`config.mk`:
```
export PLATFORM = ihp-sg13g2
export DESIGN_NAME = ptngen_multi_flat
export DESIGN_NICKNAME = d
export VERILOG_FILES = /design/src/rtl/ptngen_multi_if.sv /design/src/rtl/ptngen_multi.sv /design/src/flat_wrapper.sv
export SDC_FILE = /design/constraint.sdc
export NUM_CORES = 1
export LEC_CHECK = 0
export ABC_CLOCK_PERIOD_IN_PS = 2300
export BUFFER_PORTS_ARGS = -buffer_cell sg13g2_buf_1
export CORE_MARGIN = 20
export CORE_UTILIZATION = 60
export CTS_CLUSTER_DIAMETER = 80
export DETAILED_ROUTE_END_ITERATION = 8
export GPL_TIMING_DRIVEN = 1
export PLACE_DENSITY = 0.82
export SLEW_MARGIN = 20
export SYNTH_ARGS = -nofsm -noshare
export SYNTH_HDL_FRONTEND = slang
export SYNTH_SLANG_ARGS = --single-unit
```
`constraint.sdc`:
```
create_clock -name PCK -period 2.3 [get_ports PCK]
set_input_delay 0.46 -clock PCK [delete_from_list [all_inputs] [get_ports PCK]]
set_output_delay 0.46 -clock PCK [all_outputs]
set_load 0.01 [all_outputs]
```
`src/rtl/ptngen_multi_if.sv`:
```
// Video-path bundle between the timing counter, the pattern generator and the
// DAC/encoder: counts and pattern controls in, pixel colour and DE out.
interface ptngen_multi_if #(
  parameter int CNT_W   = 10,
  parameter int COLOR_W = 8
);
  logic [CNT_W-1:0]     VCNT;
  logic [CNT_W-1:0]     HCNT;
  logic [2:0]           MODE;
  logic [3*COLOR_W-1:0] SOLID_RGB;
  logic [COLOR_W-1:0]   VGA_R;
  logic [COLOR_W-1:0]   VGA_G;
  logic [COLOR_W-1:0]   VGA_B;
  logic                 DE_OUT;

  modport master (
    output VCNT, HCNT, MODE, SOLID_RGB,
    input  VGA_R, VGA_G, VGA_B, DE_OUT
  );

  modport slave (
    input  VCNT, HCNT, MODE, SOLID_RGB,
    output VGA_R, VGA_G, VGA_B, DE_OUT
  );
endinterface

```
`src/rtl/ptngen_multi.sv`:
```
// Multi-pattern video test generator: bars, gray ramp, checker, scrolling bars,
// solid colour. Divider-free running counters, two-stage pipeline to RGB/DE.
module ptngen_multi #(
  parameter int CNT_W       = 10,
  parameter int COLOR_W     = 8,
  parameter int H_BLANK     = 144,
  parameter int H_TOTAL     = 800,
  parameter int V_BLANK     = 35,
  parameter int V_TOTAL     = 525,
  parameter int NUM_BARS    = 8,
  parameter int V_BANDS     = 4,
  parameter int CHK_LOG2    = 5,
  parameter int SCROLL_STEP = 2
) (
  input  logic           PCK,
  input  logic           RST_N,
  ptngen_multi_if.slave  vid
);

  localparam int H_ACT  = H_TOTAL - H_BLANK;
  localparam int V_ACT  = V_TOTAL - V_BLANK;
  localparam int BAR_W  = H_ACT / NUM_BARS;
  localparam int BAND_H = V_ACT / V_BANDS;
  localparam int GINC_Q = (2 ** COLOR_W) / H_ACT;
  localparam int GINC_R = (2 ** COLOR_W) % H_ACT;
  localparam int RGB_W  = 3 * COLOR_W;
  localparam int A_W    = CNT_W + 1;
  localparam int G_W    = COLOR_W + 2;

  typedef struct packed {
    logic [CNT_W-1:0] idx;
    logic [CNT_W-1:0] cnt;
  } span_t;

  typedef struct packed {
    logic [CNT_W-1:0] pos;
    span_t            bar;
  } scr_t;

  // Index advances every `span` steps and parks on `last`, so remainders widen the last span.
  function automatic span_t span_step(span_t s, int span, int last);
    span_t n;
    n = s;
    if (s.cnt == CNT_W'(span - 1) && s.idx != CNT_W'(last)) begin
      n.idx = s.idx + CNT_W'(1);
      n.cnt = '0;
    end else begin
      n.cnt = s.cnt + CNT_W'(1);
    end
    return n;
  endfunction

  function automatic scr_t scr_step(scr_t s);
    scr_t n;
    if (s.pos == CNT_W'(H_ACT - 1)) begin
      n = '0;
    end else begin
      n.pos = s.pos + CNT_W'(1);
      n.bar = span_step(s.bar, BAR_W, NUM_BARS - 1);
    end
    return n;
  endfunction

  function automatic logic [RGB_W-1:0] bar_rgb(logic [2:0] idx, logic inv);
    logic [2:0] c;
    c = ~idx ^ {3{inv}};
    return {{COLOR_W{c[2]}}, {COLOR_W{c[1]}}, {COLOR_W{c[0]}}};
  endfunction

  function automatic logic [COLOR_W-1:0] sat_gray(logic [G_W-1:0] g);
    if (g > {2'b00, {COLOR_W{1'b1}}}) return {COLOR_W{1'b1}};
    return g[COLOR_W-1:0];
  endfunction

  logic [CNT_W-1:0] hcnt, vcnt;
  logic             act, hstart, line_st, fs, chk;

  logic [2:0]       mode_q, mode_d;
  logic [RGB_W-1:0] solid_q, solid_d;
  scr_t             off_q, off_d, scr_q, scr_d, scr_cur;
  span_t            bar_q, bar_d, bar_cur, band_q, band_d, band_cur;
  logic [A_W-1:0]   acc_q, acc_d, acc_cur, acc_sum;
  logic [G_W-1:0]   gray_q, gray_d, gray_cur;
  logic [RGB_W-1:0] pat_p1_q, pat_p1_d, rgb_p2_q, rgb_p2_d;
  logic             act_p1_q, act_p1_d, de_p2_q, de_p2_d;

  assign hcnt = vid.HCNT;
  assign vcnt = vid.VCNT;

  always_comb begin
    act = ({1'b0, hcnt} >= A_W'(H_BLANK)) && ({1'b0, hcnt} < A_W'(H_TOTAL)) &&
          ({1'b0, vcnt} >= A_W'(V_BLANK)) && ({1'b0, vcnt} < A_W'(V_TOTAL));
    hstart  = (hcnt == CNT_W'(H_BLANK));
    line_st = hstart && ({1'b0, vcnt} >= A_W'(V_BLANK)) && ({1'b0, vcnt} < A_W'(V_TOTAL));
    fs      = (hcnt == '0) && (vcnt == '0);
    chk     = (|((hcnt - CNT_W'(H_BLANK)) & CNT_W'(1 << CHK_LOG2))) ^
              (|((vcnt - CNT_W'(V_BLANK)) & CNT_W'(1 << CHK_LOG2)));
  end

  always_comb begin
    mode_d  = mode_q;
    solid_d = solid_q;
    off_d   = off_q;
    if (fs) begin
      mode_d  = vid.MODE;
      solid_d = vid.SOLID_RGB;
      for (int i = 0; i < SCROLL_STEP; i++) off_d = scr_step(off_d);
    end

    // Counters hold the state of the pixel now on HCNT; line start substitutes the initial values.
    bar_cur  = hstart ? '0 : bar_q;
    scr_cur  = hstart ? off_q : scr_q;
    acc_cur  = hstart ? '0 : acc_q;
    gray_cur = hstart ? '0 : gray_q;
    bar_d    = act ? span_step(bar_cur, BAR_W, NUM_BARS - 1) : bar_cur;
    scr_d    = act ? scr_step(scr_cur) : scr_cur;

    acc_sum = acc_cur + A_W'(GINC_R);
    acc_d   = acc_cur;
    gray_d  = gray_cur;
    if (act) begin
      if (acc_sum >= A_W'(H_ACT)) begin
        acc_d  = acc_sum - A_W'(H_ACT);
        gray_d = gray_cur + G_W'(GINC_Q + 1);
      end else begin
        acc_d  = acc_sum;
        gray_d = gray_cur + G_W'(GINC_Q);
      end
    end

    band_cur = band_q;
    if (line_st) band_cur = (vcnt == CNT_W'(V_BLANK)) ? '0 : span_step(band_q, BAND_H, V_BANDS - 1);
    band_d = band_cur;

    // stage 1: pattern select
    act_p1_d = act;
    case (mode_q)
      3'd0:    pat_p1_d = bar_rgb(bar_cur.idx[2:0], band_cur.idx[0]);
      3'd1:    pat_p1_d = {3{sat_gray(gray_cur)}};
      3'd2:    pat_p1_d = chk ? {RGB_W{1'b1}} : '0;
      3'd3:    pat_p1_d = bar_rgb(scr_cur.bar.idx[2:0], band_cur.idx[0]);
      3'd4:    pat_p1_d = solid_q;
      default: pat_p1_d = '0;
    endcase

    // stage 2: blanking gate
    rgb_p2_d = act_p1_q ? pat_p1_q : '0;
    de_p2_d  = act_p1_q;
  end

  always_ff @(posedge PCK or negedge RST_N) begin
    if (!RST_N) begin
      mode_q   <= '0;
      solid_q  <= '0;
      off_q    <= '0;
      scr_q    <= '0;
      bar_q    <= '0;
      band_q   <= '0;
      acc_q    <= '0;
      gray_q   <= '0;
      pat_p1_q <= '0;
      act_p1_q <= 1'b0;
      rgb_p2_q <= '0;
      de_p2_q  <= 1'b0;
    end else begin
      mode_q   <= mode_d;
      solid_q  <= solid_d;
      off_q    <= off_d;
      scr_q    <= scr_d;
      bar_q    <= bar_d;
      band_q   <= band_d;
      acc_q    <= acc_d;
      gray_q   <= gray_d;
      pat_p1_q <= pat_p1_d;
      act_p1_q <= act_p1_d;
      rgb_p2_q <= rgb_p2_d;
      de_p2_q  <= de_p2_d;
    end
  end

  assign vid.VGA_R  = rgb_p2_q[RGB_W-1 -: COLOR_W];
  assign vid.VGA_G  = rgb_p2_q[2*COLOR_W-1 -: COLOR_W];
  assign vid.VGA_B  = rgb_p2_q[COLOR_W-1:0];
  assign vid.DE_OUT = de_p2_q;

endmodule

```
`src/flat_wrapper.sv`:
```
// flat-port wrapper written by rule: the top's interface ports become plain ports
module ptngen_multi_flat 
#(
  parameter int CNT_W       = 10,
  parameter int COLOR_W     = 8,
  parameter int H_BLANK     = 144,
  parameter int H_TOTAL     = 800,
  parameter int V_BLANK     = 35,
  parameter int V_TOTAL     = 525,
  parameter int NUM_BARS    = 8,
  parameter int V_BANDS     = 4,
  parameter int CHK_LOG2    = 5,
  parameter int SCROLL_STEP = 2
)
  (PCK, RST_N, vid_VCNT, vid_HCNT, vid_MODE, vid_SOLID_RGB, vid_VGA_R, vid_VGA_G, vid_VGA_B, vid_DE_OUT);
  ptngen_multi_if #(.CNT_W(CNT_W), .COLOR_W(COLOR_W)) vid_i ();
  input  logic PCK;
  input  logic RST_N;
  input wire logic [$bits(vid_i.VCNT)-1:0] vid_VCNT;
  input wire logic [$bits(vid_i.HCNT)-1:0] vid_HCNT;
  input wire logic [$bits(vid_i.MODE)-1:0] vid_MODE;
  input wire logic [$bits(vid_i.SOLID_RGB)-1:0] vid_SOLID_RGB;
  output wire logic [$bits(vid_i.VGA_R)-1:0] vid_VGA_R;
  output wire logic [$bits(vid_i.VGA_G)-1:0] vid_VGA_G;
  output wire logic [$bits(vid_i.VGA_B)-1:0] vid_VGA_B;
  output wire logic [$bits(vid_i.DE_OUT)-1:0] vid_DE_OUT;
  assign vid_i.VCNT = vid_VCNT;
  assign vid_i.HCNT = vid_HCNT;
  assign vid_i.MODE = vid_MODE;
  assign vid_i.SOLID_RGB = vid_SOLID_RGB;
  assign vid_VGA_R = vid_i.VGA_R;
  assign vid_VGA_G = vid_i.VGA_G;
  assign vid_VGA_B = vid_i.VGA_B;
  assign vid_DE_OUT = vid_i.DE_OUT;
  ptngen_multi #(.CNT_W(CNT_W), .COLOR_W(COLOR_W), .H_BLANK(H_BLANK), .H_TOTAL(H_TOTAL), .V_BLANK(V_BLANK), .V_TOTAL(V_TOTAL), .NUM_BARS(NUM_BARS), .V_BANDS(V_BANDS), .CHK_LOG2(CHK_LOG2), .SCROLL_STEP(SCROLL_STEP)) u_core (.PCK(PCK), .RST_N(RST_N), .vid(vid_i));
endmodule
```
`ihp-sg13g2_excerpts/config.mk`:
```
# Some lines of ihp-sg13g2/config.mk
# A value set with ?= is a default, which the design's own settings replace.
export DONT_USE_CELLS += \
sg13g2_lgcp_1 \
sg13g2_sighold \
sg13g2_slgcp_1 \
sg13g2_dfrbp_2
export MIN_ROUTING_LAYER    ?= Metal2
export MAX_ROUTING_LAYER    ?= Metal5
```
`ihp-sg13g2_excerpts/tech.lef`:
```
# Some lines of ihp-sg13g2/lef/sg13g2_tech.lef
LAYER Metal1
  TYPE ROUTING ;
  DIRECTION HORIZONTAL ;
  PITCH 0.42 ;
  WIDTH 0.16 ;
END Metal1
LAYER Metal2
  TYPE ROUTING ;
  DIRECTION VERTICAL ;
  PITCH 0.48 ;
  WIDTH 0.20 ;
END Metal2
LAYER Metal3
  TYPE ROUTING ;
  DIRECTION HORIZONTAL ;
  PITCH 0.42 ;
  WIDTH 0.20 ;
END Metal3
LAYER Metal4
  TYPE ROUTING ;
  DIRECTION VERTICAL ;
  PITCH 0.48 ;
  WIDTH 0.20 ;
END Metal4
LAYER Metal5
  TYPE ROUTING ;
  DIRECTION HORIZONTAL ;
  PITCH 0.42 ;
  WIDTH 0.20 ;
END Metal5
# Some lines of ihp-sg13g2/lef/sg13g2_stdcell.lef
SITE CoreSite
  CLASS CORE ;
  SIZE 0.48 BY 3.78 ;
END CoreSite
```
`ihp-sg13g2_excerpts/setRC.tcl`:
```
# Some lines of ihp-sg13g2/setRC.tcl
# kohm/um and pF/um, for estimates until the routed wires are extracted.
set_layer_rc -layer Metal2 -resistance 2.53519E-03 -capacitance 1.69121E-04
set_layer_rc -layer Metal3 -resistance 1.54329E-03 -capacitance 1.82832E-04
set_layer_rc -layer Metal4 -resistance 6.31424E-04 -capacitance 1.66454E-04
set_layer_rc -layer Metal5 -resistance 6.84051E-04 -capacitance 8.57431E-05
set_wire_rc -signal -resistance 2.07259E-03 -capacitance 1.73072E-04
set_wire_rc -clock -resistance 2.48603E-03 -capacitance 1.44812E-04
```
`ihp-sg13g2_excerpts/cells.lib`:
```
/* An excerpt, not the whole library; the values are those that the flow read. It holds, for a
   selection of cell families, the type with the most total area after synthesis. It also covers
   part of the worst setup path after layout. Some of that path's arcs have their delay table, in
   full. Of an arc's conditions, only those that set its delay on the path are kept. Further tables
   are examples, with their first few index points only. Everything else is left out. */
/* ihp-sg13g2/lib/sg13g2_stdcell_typ_1p20V_25C.lib */
library (sg13g2_stdcell_typ_1p20V_25C) {
  delay_model : table_lookup;
  capacitive_load_unit (1,pf);
  leakage_power_unit : "1pW";
  time_unit : "1ns";
  voltage_unit : "1V";
  input_threshold_pct_fall : 50;
  input_threshold_pct_rise : 50;
  nom_temperature : 25;
  nom_voltage : 1.2;
  output_threshold_pct_fall : 50;
  output_threshold_pct_rise : 50;
  slew_lower_threshold_pct_fall : 20;
  slew_lower_threshold_pct_rise : 20;
  slew_upper_threshold_pct_fall : 80;
  slew_upper_threshold_pct_rise : 80;
  operating_conditions (sg13g2_stdcell_typ_1p20V_25C) {
    process : 1;
    temperature : 25;
    voltage : 1.2;
  }
  power_lut_template (POWER_7x7ds1) {
    variable_1 : input_transition_time;
    variable_2 : total_output_net_capacitance;
  }
  lu_table_template (TIMING_DELAY_7x7ds1) {
    variable_1 : input_net_transition;
    variable_2 : total_output_net_capacitance;
  }
  power_lut_template (passive_POWER_7x1ds1) {
    variable_1 : input_transition_time;
  }
  cell (sg13g2_dfrbpq_1) {
    area : 48.9888;
    cell_leakage_power : 510.516;
    pin (Q) {
      direction : "output";
      function : "IQ";
      max_capacitance : 0.3;
    }
    pin (CLK) {
      direction : "input";
      capacitance : 0.00276968;
      internal_power () {
        rise_power (passive_POWER_7x1ds1) {
          index_1 ("0.0186, 0.0966, 0.174");
          values ( \
            "0.0110468, 0.0106605, 0.0106869" \
          );
        }
      }
    }
    pin (D) {
      direction : "input";
      capacitance : 0.00141962;
    }
    pin (RESET_B) {
      direction : "input";
      capacitance : 0.00508666;
    }
    ff (IQ,IQN) {
      clear : "RESET_B'";
      clocked_on : "CLK";
      next_state : "D";
    }
  }
  cell (sg13g2_mux2_1) {
    area : 18.144;
    cell_leakage_power : 246.339;
    pin (X) {
      direction : "output";
      function : "(!S*A0)+(S*A1)";
      max_capacitance : 0.3;
      timing () {
        related_pin : "S";
        timing_sense : negative_unate;
        timing_type : combinational;
        when : "(A0 * !A1)";
        cell_fall (TIMING_DELAY_7x7ds1) {
          index_1 ("0.0186, 0.0966, 0.174, 0.3294, 0.6408, 1.263, 2.5074");
          index_2 ("0.001, 0.0234, 0.039, 0.0648, 0.108, 0.18, 0.3");
          values ( \
            "0.138607, 0.204684, 0.240811, 0.299048, 0.395457, 0.555442, 0.821987", \
            "0.171992, 0.237997, 0.274246, 0.332492, 0.428918, 0.58914, 0.855724", \
            "0.193266, 0.259153, 0.295551, 0.353757, 0.450214, 0.610351, 0.876965", \
            "0.223782, 0.289763, 0.326061, 0.384371, 0.480781, 0.640974, 0.90745", \
            "0.268417, 0.334422, 0.370815, 0.429111, 0.525507, 0.685743, 0.952196", \
            "0.330238, 0.396961, 0.433315, 0.491585, 0.588106, 0.748273, 1.01484", \
            "0.412935, 0.481315, 0.517845, 0.576458, 0.672935, 0.833431, 1.0999" \
          );
        }
      }
      internal_power () {
        related_pin : "S";
        rise_power (POWER_7x7ds1) {
          index_1 ("0.0186, 0.0966");
          index_2 ("0.001, 0.0234, 0.039");
          values ( \
            "0.00907677, 0.00945737, 0.00948487", \
            "0.00898543, 0.00934673, 0.00940513" \
          );
        }
      }
    }
    pin (A0) {
      direction : "input";
      capacitance : 0.00278055;
    }
    pin (A1) {
      direction : "input";
      capacitance : 0.00288461;
    }
    pin (S) {
      direction : "input";
      capacitance : 0.00505031;
    }
  }
  cell (sg13g2_nand4_1) {
    area : 10.8864;
    pin (Y) {
      direction : "output";
      function : "!(A*B*C*D)";
      max_capacitance : 0.3;
      timing () {
        related_pin : "D";
        timing_sense : negative_unate;
        timing_type : combinational;
        cell_fall (TIMING_DELAY_7x7ds1) {
          index_1 ("0.0186, 0.0966, 0.174, 0.3294, 0.6408, 1.263, 2.5074");
          index_2 ("0.001, 0.0234, 0.039, 0.0648, 0.108, 0.18, 0.3");
          values ( \
            "0.0829563, 0.26089, 0.383439, 0.585524, 0.924268, 1.4886, 2.429", \
            "0.108794, 0.289985, 0.412895, 0.615797, 0.954387, 1.51909, 2.45905", \
            "0.1265, 0.313436, 0.436884, 0.639755, 0.978807, 1.54337, 2.48389", \
            "0.15249, 0.354015, 0.480567, 0.684932, 1.02435, 1.58912, 2.53059", \
            "0.187634, 0.422377, 0.557601, 0.77073, 1.11463, 1.68012, 2.62139", \
            "0.228723, 0.531543, 0.685669, 0.918641, 1.28188, 1.86062, 2.80524", \
            "0.284925, 0.693449, 0.885356, 1.15815, 1.56272, 2.18255, 3.1595" \
          );
        }
      }
    }
    pin (A) {
      direction : "input";
      capacitance : 0.00287103;
    }
    pin (B) {
      direction : "input";
      capacitance : 0.00301034;
    }
    pin (C) {
      direction : "input";
      capacitance : 0.00302907;
    }
    pin (D) {
      direction : "input";
      capacitance : 0.00299934;
    }
  }
  cell (sg13g2_nor2_1) {
    area : 7.2576;
    cell_leakage_power : 82.9235;
    pin (Y) {
      direction : "output";
      function : "!(A+B)";
      max_capacitance : 0.3;
    }
    pin (A) {
      direction : "input";
      capacitance : 0.00304068;
    }
    pin (B) {
      direction : "input";
      capacitance : 0.00291906;
    }
  }
  cell (sg13g2_o21ai_1) {
    area : 9.072;
    cell_leakage_power : 126.64;
    pin (Y) {
      direction : "output";
      function : "!((A1+A2)*B1)";
      max_capacitance : 0.3;
    }
    pin (A1) {
      direction : "input";
      capacitance : 0.00337155;
    }
    pin (A2) {
      direction : "input";
      capacitance : 0.0033406;
    }
    pin (B1) {
      direction : "input";
      capacitance : 0.00320963;
    }
  }
  cell (sg13g2_or4_1) {
    area : 14.5152;
    pin (X) {
      direction : "output";
      function : "(A+B+C+D)";
      max_capacitance : 0.3;
      timing () {
        related_pin : "A";
        timing_sense : positive_unate;
        timing_type : combinational;
        cell_fall (TIMING_DELAY_7x7ds1) {
          index_1 ("0.0186, 0.0966, 0.174, 0.3294, 0.6408, 1.263, 2.5074");
          index_2 ("0.001, 0.0234, 0.039, 0.0648, 0.108, 0.18, 0.3");
          values ( \
            "0.186325, 0.273292, 0.314355, 0.376627, 0.47518, 0.635858, 0.90263", \
            "0.21251, 0.299456, 0.341238, 0.403, 0.501472, 0.662333, 0.928837", \
            "0.231399, 0.318971, 0.360401, 0.422785, 0.520952, 0.681753, 0.948369", \
            "0.259576, 0.349301, 0.391453, 0.454151, 0.552887, 0.713769, 0.980452", \
            "0.297874, 0.392412, 0.436033, 0.500334, 0.599201, 0.760749, 1.0277", \
            "0.342544, 0.448359, 0.494647, 0.560988, 0.661532, 0.823234, 1.09098", \
            "0.390952, 0.517973, 0.570618, 0.642783, 0.748923, 0.912335, 1.18113" \
          );
        }
      }
    }
    pin (A) {
      direction : "input";
      capacitance : 0.00258785;
    }
    pin (B) {
      direction : "input";
      capacitance : 0.00249715;
    }
    pin (C) {
      direction : "input";
      capacitance : 0.00246439;
    }
    pin (D) {
      direction : "input";
      capacitance : 0.00238229;
    }
  }
  cell (sg13g2_xnor2_1) {
    area : 14.5152;
    cell_leakage_power : 194.767;
    pin (Y) {
      direction : "output";
      function : "!(A^B)";
      max_capacitance : 0.3;
    }
    pin (A) {
      direction : "input";
      capacitance : 0.00562179;
    }
    pin (B) {
      direction : "input";
      capacitance : 0.00508831;
    }
  }
}
```
* Word level (Yosys, flattened, before mapping)
Cells that the tools add are included.
** Word-level totals
- Input port bits :: 49
- Flip-flop bits (word level) :: 198
** Cells by class
- Equality and inequality tests :: 19
- Bitwise operators :: 5
- Add/subtract/negate cells :: 18
- Reduce and logical (&&, ||, !) cells :: 16
- Muxes and demuxes :: 33
- $lt $le $gt $ge :: 6
** Operators with widths (number)
- $mux W30 :: 6
- $add A10 B1 Y10 const B :: 14
- $mux W10 :: 13
- $pmux W24 S5 :: 1
- $mux W20 :: 3
- $eq A10 B7 Y1 const B :: 5
- $mux W24 :: 2
- $mux W11 :: 4
- $ne A10 B3 Y1 const B :: 4
- $eq A10 B10 Y1 const B :: 3
- $logic_not A10 Y1 :: 2
- $lt A10 B10 Y1 const B :: 2
- $mux W8 :: 2
- $add A11 B9 Y11 const B :: 1
- $ge A11 B10 Y1 const B :: 1
- $logic_and A1 B1 Y1 :: 11
- $sub A11 B10 Y11 const B :: 1
- $eq A10 B6 Y1 const B :: 1
- $eq A10 B8 Y1 const B :: 1
- $ge A10 B6 Y1 const B :: 1
- $ge A10 B8 Y1 const B :: 1
- $gt A10 B8 Y1 const B :: 1
- $ne A10 B2 Y1 const B :: 1
- $eq A3 B2 Y1 const B :: 2
- 11 further kinds :: 14

* Depth between registers and ports, before layout
- Depth in word-level cells :: 9
- Depth in mapped cells :: 11
- Mapped depth without buffers :: 8

* Worst setup path before layout
OpenSTA, ideal clock, no wires.
- Kind :: input port to flip-flop
- Start :: input vid_HCNT[0]
- End :: register u_core.band_q[19] in the netlist's numbering
- Data arrival time :: 1.684 ns
- Setup time :: 0.122 ns
- Slack :: 0.494 ns
- Path buffers :: 3
- Stages :: 9
- Cell sequence :: nor4_2 -> nand4_1 -> buf_4 -> buf_8 -> buf_16 -> nor4_2 -> nand4_1 -> nor2_1 -> mux2_1
** On the way
- Word-level cells in the longest chain between the ends :: 4
** Ends and longest elaborated chain
- from (decl) :: RTL line flat_wrapper.sv:20 : input wire logic [$bits(vid_i.HCNT)-1:0] vid_HCNT;
- $eq A10 B8 Y1 :: RTL line ptngen_multi.sv:93 : hstart = (hcnt == CNT_W'(H_BLANK));
- $logic_and A1 B1 Y1 (2 in a row) :: RTL line ptngen_multi.sv:94 : line_st = hstart && ({1'b0, vcnt} >= A_W'(V_BLANK)) && ({1'b0, vcnt} < A_W'(V_TOTAL));
- $reduce_and A2 Y1 (no line)
- to (signal assigned) :: RTL line ptngen_multi.sv:171 : band_q <= band_d;
- to (decl) :: RTL line ptngen_multi.sv:81 : span_t bar_q, bar_d, bar_cur, band_q, band_d, band_cur;
Every way passes these cells.
A chain may end at the register's enable or synchronous reset.

* Worst setup path in the final report
- Start :: input vid_VCNT[4]
- End :: register u_core.band_q[19] in the netlist's numbering
** On the way
- Word-level cells in the longest chain between the ends :: 4
- Elaborated cells between the ends (all ways) :: 8
- Classes of those cells :: order compare: 2; eq/ne: 1; mux: 1; reduce/logical: 4
** Ends and longest elaborated chain
- from (decl) :: RTL line flat_wrapper.sv:19 : input wire logic [$bits(vid_i.VCNT)-1:0] vid_VCNT;
- $ge A10 B6 Y1 :: RTL line ptngen_multi.sv:94
- $logic_and A1 B1 Y1 (2 in a row) :: RTL line ptngen_multi.sv:94
- $reduce_and A2 Y1 (no line)
Parallel ways exist; a longest one is shown, timed or not.

* The excerpt's cells in the synthesized netlist
** Instances and area
- dfrbpq_1 :: number 193, total area 9454.8 µm²
- mux2_1 :: number 52, total area 943.5 µm²
- nor2_1 :: number 92, total area 667.7 µm²
- o21ai_1 :: number 73, total area 662.3 µm²
- xnor2_1 :: number 41, total area 595.1 µm²
- nand4_1 :: number 22, total area 239.5 µm²
- or4_1 :: number 6, total area 87.1 µm²
- types not in the excerpt (29) :: number 567, total area 5479.4 µm²
- all cells :: number 1046, total area 18129.4 µm²

* Worst setup path after layout, arc by arc
Extracted parasitics: loads include the wires, and delays are computed at the effective capacitance, not at the whole load.
** Start of the path
- Kind :: input port to flip-flop
- Arrival at the input port :: 0.4600 ns
** Arcs
- buf_1 :: timing arc A to X, edge in and out fall to fall, wire delay to the input 0.0000 ns, input slew 0.0001 ns, load capacitance 0.0092 pF, arc delay 0.0650 ns
- or4_1 :: timing arc A to X, edge in and out fall to fall, wire delay to the input 0.0001 ns, input slew 0.0368 ns, load capacitance 0.0175 pF, arc delay 0.2564 ns
- nor2_1 :: timing arc B to Y, edge in and out fall to rise, wire delay to the input 0.0002 ns, input slew 0.0906 ns, load capacitance 0.0049 pF, arc delay 0.0817 ns
- a221oi_1 :: timing arc B1 to Y, edge in and out rise to fall, wire delay to the input 0.0000 ns, input slew 0.0696 ns, load capacitance 0.0200 pF, arc delay 0.1526 ns
- buf_1 :: timing arc A to X, edge in and out fall to fall, wire delay to the input 0.0004 ns, input slew 0.1542 ns, load capacitance 0.0371 pF, arc delay 0.1882 ns
- buf_1 :: timing arc A to X, edge in and out fall to fall, wire delay to the input 0.0009 ns, input slew 0.1212 ns, load capacitance 0.0125 pF, arc delay 0.1210 ns
- nor4_2 :: timing arc A to Y, edge in and out fall to rise, wire delay to the input 0.0001 ns, input slew 0.0492 ns, load capacitance 0.0111 pF, arc delay 0.1818 ns
- nand4_1 :: timing arc D to Y, edge in and out rise to fall, wire delay to the input 0.0002 ns, input slew 0.1580 ns, load capacitance 0.0118 pF, arc delay 0.2125 ns
- nor2_1 :: timing arc B to Y, edge in and out fall to rise, wire delay to the input 0.0000 ns, input slew 0.1652 ns, load capacitance 0.0085 pF, arc delay 0.1242 ns
- mux2_1 :: timing arc S to X, edge in and out rise to fall, wire delay to the input 0.0001 ns, input slew 0.1069 ns, load capacitance 0.0056 pF, arc delay 0.1885 ns
** End of the path
- Data arrival time :: 2.0342 ns
- Data required time :: 2.5532 ns
- Slack :: 0.5190 ns

==> metrics.csv <==
stage,metric,value,unit
run_status,status,"complete, but fails checks",
run_status,failed_checks,max-fanout violations,
timing,final.period_utilization,77.4,%
placed_design,numPortBuffers,73,
cells_and_area,final_cell_mix,"dfrbpq_1 (193), buf_1 (159), nor2_1 (92), nand2_1 (75), o21ai_1 (73)",
power_and_ir_drop,finalPower,8.89,mW
route,drt_first_pass_iters,4,
cts,cts_buffer_depth,3,
route,drt_iter0_drc,494,
setup_path,crit_path_start_kind,input pin,
floorplan,ios,74,
cells_and_area,fillers,1306,
timing,max_freq,561,MHz
cells_and_area,area_delta_synth_final,11.6,%
logic_synthesis,yosys_warnings,1,
flow_run,maxCapViolations,0,
floorplan,core_area,29500,µm²
power_and_ir_drop,ir_drop,0.0153,V
setup_path,path_buf_inv,3,
setup_path,cp-startpoint,vid_VCNT[4],
timing,drv_slew,0,
route,wl_per_cell,27.5,µm
timing,finalHoldViolCount,0,
power_and_ir_drop,clockPowerShare,34.7,%
cts,path_clk_slew,0.03,ns
cts,ctsHtreeMaxLevel,5,
power_and_ir_drop,seqPwrFrac,57.8,%
route,routed_wl,32700,µm
setup_path,worst-path-max-fanout,8,
placed_design,gp_congestion,0.463,
timing,worstMarginPinSlew,0.498,ns
cts,cts_sinks,193,
route,routed-wl-metal4,1490,µm
cts,cts_setup_buffers,0,
route,num_vias,7925,
floorplan,tap_cells,0,
cells_and_area,multi_input_area,7830,µm²
route,route.detailed.drc,0,
cells_and_area,layout.nets,1237,
setup_path,cp.required,2.55,ns
route,vias_per_cell,6.68,
placed_design,dp_hpwl,23500,µm
cells_and_area,final_common_cell,dfrbpq_1,
cells_and_area,regArea,9450,µm²
power_and_ir_drop,power_per_cell_area,439,nW/µm²
route,drt-metal2-wl,17400,µm
setup_path,arrival,2.03,ns
setup_path,end_kind,flop,
global_route,grt.total_usage,9.63,%
timing,slew-limit-headroom,80.1,%
timing,finalSetupTns,0,ns
floorplan,start_util,61.5,%
hold_path,min-delay-start,u_core.pat_p1_q[20],
timing,rsz0062_at_grt,false,
setup_path,critical_path.cell_chain,buf_1 > or4_1 > nor2_1 > a221oi_1 > buf_1 > buf_1 > nor4_2 > nand4_1 > nor2_1 > mux2_1,
logic_synthesis,netlist_instances,1046,
logic_synthesis,yosys_register_bits,193,
logic_synthesis,syn_area_per_cell,17.3,µm²
global_route,grt_pass1_wl,51900,µm
global_route,grt_pass1_vias,7802,
floorplan,dieHeight,214,µm
power_and_ir_drop,power.internal,7.32,mW
logic_synthesis,synth_nets,1095,
hold_path,hp-class,reg -> reg,
floorplan,die_w,214,µm
cts,cts_hold_buffers,0,
timing,fin_skew,0.0166,ns
logic_synthesis,synthTopCellsByArea,"dfrbpq_1 (52%), mux2_1 (5.2%), nor2_1 (3.7%)",
setup_path,crit_family,simple AND/OR/NAND/NOR gates,
route,ant_nets,0,
cells_and_area,n_antenna_cell,0,
logic_synthesis,synth_top_area_share,52.2,%
setup_path,cpMostUsedCell,buf_1,
cts,ctsResizeCount,0,
setup_path,reg2reg_from,u_core.band_q[3],
logic_synthesis,syn_area,18100,µm²
power_and_ir_drop,cellLeakagePower,714,nW
power_and_ir_drop,p_sw_share,17.7,%
logic_synthesis,ys_types,36,
floorplan,rows,45,
setup_path,cp_slowest_cell,or4_1,
power_and_ir_drop,power_frac_comb,7.5,%
global_route,gr-total-overflow,0,
cells_and_area,drive_above_1_share,6.66,%
setup_path,criticalPathCategory,in -> reg,
timing,drv_fanout,1,
timing,setup_viol,0,
route,wl_metal3,13800,µm
floorplan,dieArea,45700,µm²
setup_path,slowest_delay,0.26,ns
cts,cts-root-buf,buf_8,
timing,period_needed,1.78,ns
global_route,grt_max_degree,17,
global_route,antenna_found_initial,0,
logic_synthesis,synth-seq-area-share,52.2,%
power_and_ir_drop,switchingPower,1.57,mW
logic_synthesis,synth_largest_area_cell,dfrbpq_1,
cts,clkLatencyLatePin,0.38,ns
cts,tritoncts,built,
cts,cts_buffers,49,
==> metrics by stage <==
stage	cells	setup slack (ns)	util (%)	hold slack, ns	cell area, µm²
after CTS	1187	0.536	68.6	0.237	20200
after global placement	1137	0.232	63.5	0.252	18700
after global routing	1187	0.313	68.6	0.222	20200
after detailed placement	1137	0.155	63.5	0.253	18700
after floorplan	1046	0.494	-	0.191	18100
final	1187	0.519	68.6	0.261	20200
==> cells in the mapped netlist (all sizes together) <==
cell and number:
or4 6, and3 9, nand2b 38, and2 59, or3 3, or2 12
a221oi 8, nor3 39, a21oi 49, buf 84, xor2 39, a21o 14
nand4 22, nor2 94, nand3b 7, o21ai 73, and4 11, mux2 52
xnor2 41, a22oi 3, nor2b 11, nand2 76, dfrbpq 193, inv 22
nand3 49, nor4 32
==> routing by layer <==
metal	share of wire, %	track usage, %
Metal5	0	0
Metal4	4.6	0.0488
Metal3	42	14.5
Metal2	53	25.2
==> cell type report <==
type,count,area share (%)
Clock inverter,1,0.0269
Inverter,22,0.601
Clock buffer,49,7.43
Multi-Input combinational cell,747,38.7
Timing Repair Buffer,175,6.52
Sequential cell,193,46.7
==> worst reg2reg max path, stage by stage (launching register included) <==
cell and delay, ns:
dfrbpq_1 0.22, nand4_1 0.23, nor4_2 0.25, nand3b_1 0.16, nor4_1 0.26, a221oi_1 0.10, a21o_1 0.23, nand2b_1 0.14
==> power groups by stage <==
stage | clock (mW) | combinational, mW | sequential [mW]
after floorplan | 0 | 0.505 | 5.10
after global placement | 0 | 0.640 | 5.16
after detailed placement | 0 | 0.664 | 5.17
after CTS | 3.11 | 0.670 | 5.13
after global routing | 3.25 | 0.752 | 5.16
final | 3.09 | 0.667 | 5.14
==> sequential cells by signal, indices dropped and copies added, names as in the netlist <==
signal and count:
u_core.act_p1_q 1, u_core.solid_q 24, u_core.bar_q 20, u_core.gray_q 10, u_core.rgb_p2_q 24, u_core.mode_q 3
u_core.off_q 29, u_core.acc_q 7, u_core.vid.DE_OUT 1, u_core.band_q 20, u_core.scr_q 30, u_core.pat_p1_q 24
==> path summary, 6_finish.rpt <==
path / slack [ns] / endpoint / cells after the start
hold / removal: 0.26 / u_core.rgb_p2_q[20] / 1
setup reg to reg: 0.60 / u_core.pat_p1_q[17] / 7
min in group asynchronous: 0.57 / u_core.solid_q[22] / 2
max in group asynchronous: 1.21 / u_core.off_q[29] / 4
hold reg to reg: 0.26 / u_core.rgb_p2_q[20] / 1
setup / recovery: 0.52 / u_core.band_q[19] / 10
==> cells by family (layout without fill, tap and decap cells) <==
family / after synthesis / count (layout) / share of synthesized area, %
and+or+nand+nor: 468 / 468 / 23.6
muxes: 52 / 52 / 5.20
AOI/OAI and AO/OA: 147 / 147 / 7.91
buffers and inverters: 106 / 247 / 4.68
DFF: 193 / 193 / 52.2
xor gates and xnor gates: 80 / 80 / 6.41
Power figures use the tool's default switching activity.
